<file path="src/rtl/icache_pkg.sv">
// Shared state encodings and address-field helpers for the instruction cache.
package icache_pkg;

  localparam int unsigned ST_W = 3;

  localparam logic [2:0] S_IDLE      = 3'd0;
  localparam logic [2:0] S_LOOKUP    = 3'd1;
  localparam logic [2:0] S_FILL_REQ  = 3'd2;
  localparam logic [2:0] S_FILL_WAIT = 3'd3;
  localparam logic [2:0] S_RESPOND   = 3'd4;

  // Width of an address field selecting one of n items (0 when n == 1).
  function automatic int unsigned field_bits(input int unsigned n);
    return (n > 1) ? $clog2(n) : 0;
  endfunction

  // Width of a register holding an index into n items (never below 1).
  function automatic int unsigned reg_bits(input int unsigned n);
    return (n > 1) ? $clog2(n) : 1;
  endfunction

  // Extract w bits starting at lsb; a zero-width field yields 0.
  function automatic logic [63:0] addr_field(input logic [63:0] addr,
                                             input int unsigned lsb,
                                             input int unsigned w);
    logic [63:0] mask;
    mask = (w >= 64) ? '1 : ((64'd1 << w) - 64'd1);
    return (addr >> lsb) & mask;
  endfunction

endpackage

</file>
<file path="src/rtl/icache_way.sv">
// One cache way: per-set valid bit, tag and line storage with a single write port.
module icache_way
  import icache_pkg::*;
#(
  parameter int unsigned SETS   = 4,
  parameter int unsigned IDX_W  = 2,
  parameter int unsigned TAG_W  = 27,
  parameter int unsigned LINE_W = 64
) (
  input  logic              clk,
  input  logic              i_reset,
  input  logic              i_flush,
  input  logic              i_we,
  input  logic [IDX_W-1:0]  i_widx,
  input  logic [TAG_W-1:0]  i_wtag,
  input  logic [LINE_W-1:0] i_wline,
  input  logic [IDX_W-1:0]  i_ridx,
  output logic              o_valid,
  output logic [TAG_W-1:0]  o_tag,
  output logic [LINE_W-1:0] o_line
);

  logic [SETS-1:0]   r_valid;
  logic [TAG_W-1:0]  r_tag  [SETS];
  logic [LINE_W-1:0] r_line [SETS];

  // Valid bits: cleared by reset or flush, set when a line is filled.
  always_ff @(posedge clk) begin
    if (i_reset || i_flush) begin
      r_valid <= '0;
    end else if (i_we) begin
      r_valid[i_widx] <= 1'b1;
    end
  end

  // Tag and data storage need no reset; valid qualifies them.
  always_ff @(posedge clk) begin
    if (i_we) begin
      r_tag[i_widx]  <= i_wtag;
      r_line[i_widx] <= i_wline;
    end
  end

  assign o_valid = r_valid[i_ridx];
  assign o_tag   = r_tag[i_ridx];
  assign o_line  = r_line[i_ridx];

endmodule

</file>
<file path="src/rtl/set_assoc_icache.sv">
// N-way set-associative instruction cache with round-robin replacement and miss fill.
module set_assoc_icache
  import icache_pkg::*;
#(
  parameter int unsigned ADDR_W     = 32,
  parameter int unsigned DATA_W     = 32,
  parameter int unsigned WAYS       = 2,
  parameter int unsigned SETS       = 4,
  parameter int unsigned LINE_WORDS = 2,
  parameter int unsigned CNT_W      = 32
) (
  input  logic                         clk,
  input  logic                         reset,
  input  logic                         req_valid,
  input  logic [ADDR_W-1:0]            req_addr,
  output logic                         req_ready,
  output logic                         rsp_valid,
  output logic [DATA_W-1:0]            rsp_data,
  output logic                         rsp_hit,
  input  logic                         flush,
  output logic                         mem_req_valid,
  output logic [ADDR_W-1:0]            mem_req_addr,
  input  logic                         mem_req_ready,
  input  logic                         mem_rsp_valid,
  input  logic [LINE_WORDS*DATA_W-1:0] mem_rsp_data,
  output logic [CNT_W-1:0]             hit_count,
  output logic [CNT_W-1:0]             miss_count
);

  localparam int unsigned OFF_W  = field_bits(LINE_WORDS);
  localparam int unsigned IDX_W  = field_bits(SETS);
  localparam int unsigned TAG_W  = ADDR_W - 2 - OFF_W - IDX_W;
  localparam int unsigned WO_W   = reg_bits(LINE_WORDS);
  localparam int unsigned WAY_W  = reg_bits(WAYS);
  localparam int unsigned LINE_W = LINE_WORDS * DATA_W;

  logic [ST_W-1:0]   r_state, w_next;
  logic [ADDR_W-1:0] r_addr;
  logic [CNT_W-1:0]  r_hit_count, r_miss_count;
  logic [DATA_W-1:0] r_fill_word;
  logic [WAY_W-1:0]  r_rr [SETS];

  logic [IDX_W-1:0]  w_idx;
  logic [TAG_W-1:0]  w_tag;
  logic [WO_W-1:0]   w_off;
  logic [ADDR_W-1:0] w_line_addr;
  logic [WAYS-1:0]   w_rd_valid, w_hit_vec, w_we;
  logic [TAG_W-1:0]  w_rd_tag  [WAYS];
  logic [LINE_W-1:0] w_rd_line [WAYS];
  logic [LINE_W-1:0] w_hit_line;
  logic [DATA_W-1:0] w_hit_word, w_fill_word;
  logic [WAY_W-1:0]  w_victim, w_rr_next;
  logic              w_hit, w_hit_rsp, w_accept, w_flush, w_fill_we, w_found;

  // Fields of the latched request address.
  assign w_off       = WO_W'(addr_field(64'(r_addr), 2, OFF_W));
  assign w_idx       = IDX_W'(addr_field(64'(r_addr), 2 + OFF_W, IDX_W));
  assign w_tag       = TAG_W'(addr_field(64'(r_addr), 2 + OFF_W + IDX_W, TAG_W));
  assign w_line_addr = r_addr & ~ADDR_W'((64'd1 << (2 + OFF_W)) - 64'd1);

  // Way storage and per-way tag compare.
  for (genvar g = 0; g < WAYS; g++) begin : g_way
    assign w_hit_vec[g] = w_rd_valid[g] && (w_rd_tag[g] == w_tag);
    assign w_we[g]      = w_fill_we && (w_victim == WAY_W'(g));
    icache_way #(
      .SETS(SETS), .IDX_W(IDX_W), .TAG_W(TAG_W), .LINE_W(LINE_W)
    ) u_way (
      .clk(clk), .i_reset(reset), .i_flush(w_flush), .i_we(w_we[g]),
      .i_widx(w_idx), .i_wtag(w_tag), .i_wline(mem_rsp_data), .i_ridx(w_idx),
      .o_valid(w_rd_valid[g]), .o_tag(w_rd_tag[g]), .o_line(w_rd_line[g])
    );
  end

  // Select the hitting way's line; at most one way can match.
  always_comb begin
    w_hit_line = '0;
    for (int w = 0; w < WAYS; w++) begin
      if (w_hit_vec[w]) w_hit_line = w_hit_line | w_rd_line[w];
    end
  end

  assign w_hit       = |w_hit_vec;
  assign w_hit_word  = w_hit_line[int'(w_off) * DATA_W +: DATA_W];
  assign w_fill_word = mem_rsp_data[int'(w_off) * DATA_W +: DATA_W];

  // Victim: lowest invalid way, else the set's round-robin pointer.
  always_comb begin
    w_victim = r_rr[w_idx];
    w_found  = 1'b0;
    for (int w = WAYS - 1; w >= 0; w--) begin
      if (!w_rd_valid[w]) begin
        w_victim = WAY_W'(w);
        w_found  = 1'b1;
      end
    end
  end

  assign w_rr_next = WAY_W'((32'(r_rr[w_idx]) + 32'd1) % WAYS);

  // Handshake and state-decoded outputs.
  assign req_ready     = !reset && (r_state == S_IDLE) && !flush;
  assign w_accept      = req_valid && req_ready;
  assign w_flush       = (r_state == S_IDLE) && flush;
  assign w_fill_we     = !reset && (r_state == S_FILL_WAIT) && mem_rsp_valid;
  assign w_hit_rsp     = !reset && (r_state == S_LOOKUP) && w_hit;
  assign rsp_valid     = w_hit_rsp || (!reset && (r_state == S_RESPOND));
  assign rsp_hit       = w_hit_rsp;
  assign rsp_data      = w_hit_rsp ? w_hit_word : (rsp_valid ? r_fill_word : '0);
  assign mem_req_valid = !reset && (r_state == S_FILL_REQ);
  assign mem_req_addr  = mem_req_valid ? w_line_addr : '0;
  assign hit_count     = r_hit_count;
  assign miss_count    = r_miss_count;

  // Next-state logic for lookup and miss fill.
  always_comb begin
    w_next = r_state;
    case (r_state)
      S_IDLE:      if (w_accept) w_next = S_LOOKUP;
      S_LOOKUP:    w_next = w_hit ? S_IDLE : S_FILL_REQ;
      S_FILL_REQ:  if (mem_req_ready) w_next = S_FILL_WAIT;
      S_FILL_WAIT: if (mem_rsp_valid) w_next = S_RESPOND;
      S_RESPOND:   w_next = S_IDLE;
      default:     w_next = S_IDLE;
    endcase
  end

  // State, request latch, statistics and replacement pointers.
  always_ff @(posedge clk) begin
    if (reset) begin
      r_state      <= S_IDLE;
      r_addr       <= '0;
      r_hit_count  <= '0;
      r_miss_count <= '0;
      r_fill_word  <= '0;
      for (int s = 0; s < SETS; s++) r_rr[s] <= '0;
    end else begin
      r_state <= w_next;
      if (w_accept) r_addr <= req_addr;
      if (r_state == S_LOOKUP) begin
        if (w_hit && (r_hit_count != '1))   r_hit_count  <= r_hit_count + CNT_W'(1);
        if (!w_hit && (r_miss_count != '1)) r_miss_count <= r_miss_count + CNT_W'(1);
      end
      if (w_fill_we) begin
        r_fill_word <= w_fill_word;
        if (!w_found) r_rr[w_idx] <= w_rr_next;
      end
    end
  end

endmodule

</file>
<file path="config.mk">
export PLATFORM = ihp-sg13g2
export DESIGN_NAME = set_assoc_icache
export DESIGN_NICKNAME = d
export VERILOG_FILES = /design/src/rtl/icache_pkg.sv /design/src/rtl/icache_way.sv /design/src/rtl/set_assoc_icache.sv
export SDC_FILE = /design/constraint.sdc
export NUM_CORES = 1
export LEC_CHECK = 0
export BUFFER_PORTS_ARGS = -buffer_cell sg13g2_buf_4
export CAP_MARGIN = 25
export CORE_MARGIN = 17
export CORE_UTILIZATION = 55
export DETAILED_ROUTE_END_ITERATION = 12
export PLACE_DENSITY_LB_ADDON = 0.15
export SLEW_MARGIN = 30
export SYNTH_ARGS = -nofsm -noshare
export SYNTH_HDL_FRONTEND = slang
export SYNTH_SLANG_ARGS = --single-unit
</file>
<file path="constraint.sdc">
create_clock -name clk -period 3 [get_ports clk]
set_input_delay 0.45 -clock clk [delete_from_list [all_inputs] [get_ports clk]]
set_output_delay 0.45 -clock clk [all_outputs]
set_load 0.03 [all_outputs]
</file>
==> flow_metrics.tcl <==
set metrics [dict create \
    drv_cap 0 \
    crit_arrival_ps 3500 \
    hold_viol 0 \
    route.detailed.drc 0 \
    power_density_nw_per_um2 279 \
    slew_viol_final 0 \
    grt_first_pass_wirelength_mm 224 \
    finalPower_uw 26700 \
    yosys-top-cells-count "dfrbpq_1, mux2_1, buf_1, o21ai_1, nand2_1" \
    cpMostUsedCell "buf_1" \
    hpwl_mm 112 \
    syn2layout_area_growth_pct 21.1 \
    synth_top_cell_area_share_pct 54.1 \
    gr-usage-all-layers_pct 11.1 \
    synthTopCellsByArea "dfrbpq_1, mux2_1, mux4_1" \
    rsz0062_at_grt "yes" \
    cts_made_buffers 126 \
    cts_root_buf "buf_16" \
    min_period_over_period_pct 109 \
    cts.sinks 871 \
    die_h_um 413 \
    reg2reg_slack_ps -260 \
    grt_max_degree 17 \
    violations "max-fanout violations, negative setup slack" \
    diodes 0 \
    start_util_pct 55.8 \
    r2r_cells 30 \
    path_clk_slew_ps 30 \
    yosysSeqAreaShare_pct 54.1 \
    vias 28383 \
    nets 4935 \
    totalWireLength_mm 148 \
    critical-path-slowest-cell "mux4_1" \
    slowest_delay_ps 240 \
    max_slew.worst_pin.slew_ps 543 \
    fp-row-count 99 \
    syn_area_per_cell_um2 23.1 \
    htree_levels 4 \
    fillCellCount 6303 \
    required_ps 3240 \
    drtPass1Iterations 5 \
    setup_viol 45 \
    core-area_um2 142000 \
    max_slew_margin_pct 78.3 \
    drv_fanout 1 \
    io_buffers 228 \
    wire_per_inst_um 30.7 \
    routabilityCongestion 0.472 \
    die_w_um 413 \
    worst-path-max-fanout 8 \
    yosysMostFrequentCell "dfrbpq_1" \
    dp_cells 4589 \
    drive_gt1_share_pct 10.7 \
    dieArea_um2 170000 \
    synth_flop_cell "dfrbpq_1" \
    grt_pass1_vias 30189 \
    nWellTaps 0 \
    synth_cell_types 36 \
    cts_tree "built" \
    ios 234 \
    vias_per_cell 5.87 \
    ir_worst_vdd_uv 5950 \
    endpoint "hit_count[0]" \
    insertion_delay_ps 360 \
    antenna_found_initial 1 \
    critPathLaunchType "flop" \
    p_leak_uw 3.53 \
    drtIter0Drc 1245 \
    grt_remaining_overflow 0 \
    ys_warn_count 1 \
    fin_ws_ps -262 \
    timing.rr.end "hit_count[0]" \
    min_period_ps 3260 \
    cp-end-kind "flop" \
    status "finished with violations" \
    worst_hold_path_type "in -> reg" \
    synth_area_um2 78900 \
    synth_top_cell_by_area "dfrbpq_1" \
    clock-skew-final_ps 10.2 \
    max_freq_mhz 307 \
    syn-instance-count 3414 \
    ys_seq_elements 871 \
    cts.path.max_buffers 3 \
    fin_cells 4835 \
    critPathKind "reg -> reg" \
    antenna_left 0 \
]
[cell usage in the layout (no fill, tap or decap), types with 5 or more instances in the layout]
cell      count
buf_2        79
and3_1       13
mux2_1      841
or4_1         7
nor2b_1      68
and4_1       22
a22oi_1      40
xnor2_1      39
a21oi_2      10
dfrbpq_1    869
mux4_1      166
nor4_1        7
buf_4       237
nand4_1      48
nor2_1      132
nor3_1       64
nor4_2        5
a21oi_1      54
nand2b_1     42
nand3_1      50
and2_1       88
a221oi_1      8
buf_8        41
buf_16      133
o21ai_1     176
nand2_1     168
inv_1        41
or2_1        13
a21o_1       15
buf_1       467
tiehi       871
[logic make-up after synthesis]
family / after synthesis / synth area share (%)
AND/OR/NAND/NOR: 740 / 8.30
multiplexers: 1007 / 27.4
buffers and inverters: 452 / 5.84
AO/OA/AOI/OAI: 303 / 3.70
XOR/XNOR: 39 / 0.717
flip-flops: 871 / 54.1
other: 2 / 0.0184
[power breakdown]
group | internal (uW) | switching [uW]
Clock | 6240 | 3340
Sequential | 15800 | 52.5
Combinational | 592 | 605
Total | 22700 | 4000
[final cells by class]
type / count / area (um^2) / share of cell area, %
flip-flops and latches: 871 / 42700 / 44.7
inverters: 43 / 250 / 0.262
multi-input cells: 2089 / 31700 / 33.2
clock inverters: 1 / 5.44 / 0.00570
clock buffers: 129 / 5850 / 6.12
repair buffers: 828 / 8690 / 9.10
tie cells: 874 / 6340 / 6.64
[what timing repair did]
| item | in CTS | in global routing |
|---|---|---|
| pin swaps | 53 | 26 |
| setup endpoints to repair | 65 | 64 |
| hold buffers | 0 | 0 |
| resized for setup | 68 | 22 |
| setup buffers | 96 | 34 |
[metal layers]
layer	vias up	global-route usage [%]	wire length [um]	share of wire, %
Metal5	-	0	12	0.0081
Metal4	2	0.105	2960	2.0
Metal3	450	18.4	67300	45
Metal2	12968	26.5	77900	53
Metal1	14963	-	-	-
[through the flow]
step | setup WS [ps] | setup TNS (ps) | area [um^2] | hold slack, ps | util (%)
6_report | -262 | -7200 | 95500 | 255 | 67.5
5_1_grt | -425 | -16900 | 95500 | 185 | 67.5
4_1_cts | -231 | -7600 | 95200 | 184 | 67.3
3_5_place_dp | -215 | -5570 | 88200 | 276 | 62.3
3_3_place_gp | -216 | -4430 | 88200 | 270 | 62.3
2_1_floorplan | 689 | 0 | 85200 | 262 | -
[flip-flops by register name, indices dropped and copies added (netlist names), named ones only]
name	flops
g_way.u_way.r_line	512
g_way.u_way.r_tag	216
g_way.u_way.r_valid	8
hit_count	32
miss_count	32
r_addr	30
r_fill_word	32
r_rr	4
r_state	3
[worst min-delay path by stage]
stage               cells past startpoint                          end  slack [ps]                         from
floorplan                               2  g_way[0].u_way.r_tag[1][12]         260  g_way[0].u_way.r_tag[1][12]
CTS                                     3                   r_addr[10]         180                 req_addr[10]
detailed placement                      2  g_way[0].u_way.r_tag[2][15]         280  g_way[0].u_way.r_tag[2][15]
finish                                  3                   r_addr[31]         250                 req_addr[31]
global placement                        2  g_way[0].u_way.r_tag[2][16]         270  g_way[0].u_way.r_tag[2][16]
global route                            3                   r_addr[10]         180                 req_addr[10]
[critical path: cells and delay by family, from the launching register on]
| kind | cells | cell delay, ps |
|---|---|---|
| multiplexers | 2 | 440 |
| AND/OR/NAND/NOR | 3 | 300 |
| AO/OA/AOI/OAI | 1 | 200 |
| buffers and inverters | 23 | 1760 |
| XOR/XNOR | 1 | 190 |
| flip-flops | 1 | 230 |
Power figures use the tool's default switching activity.
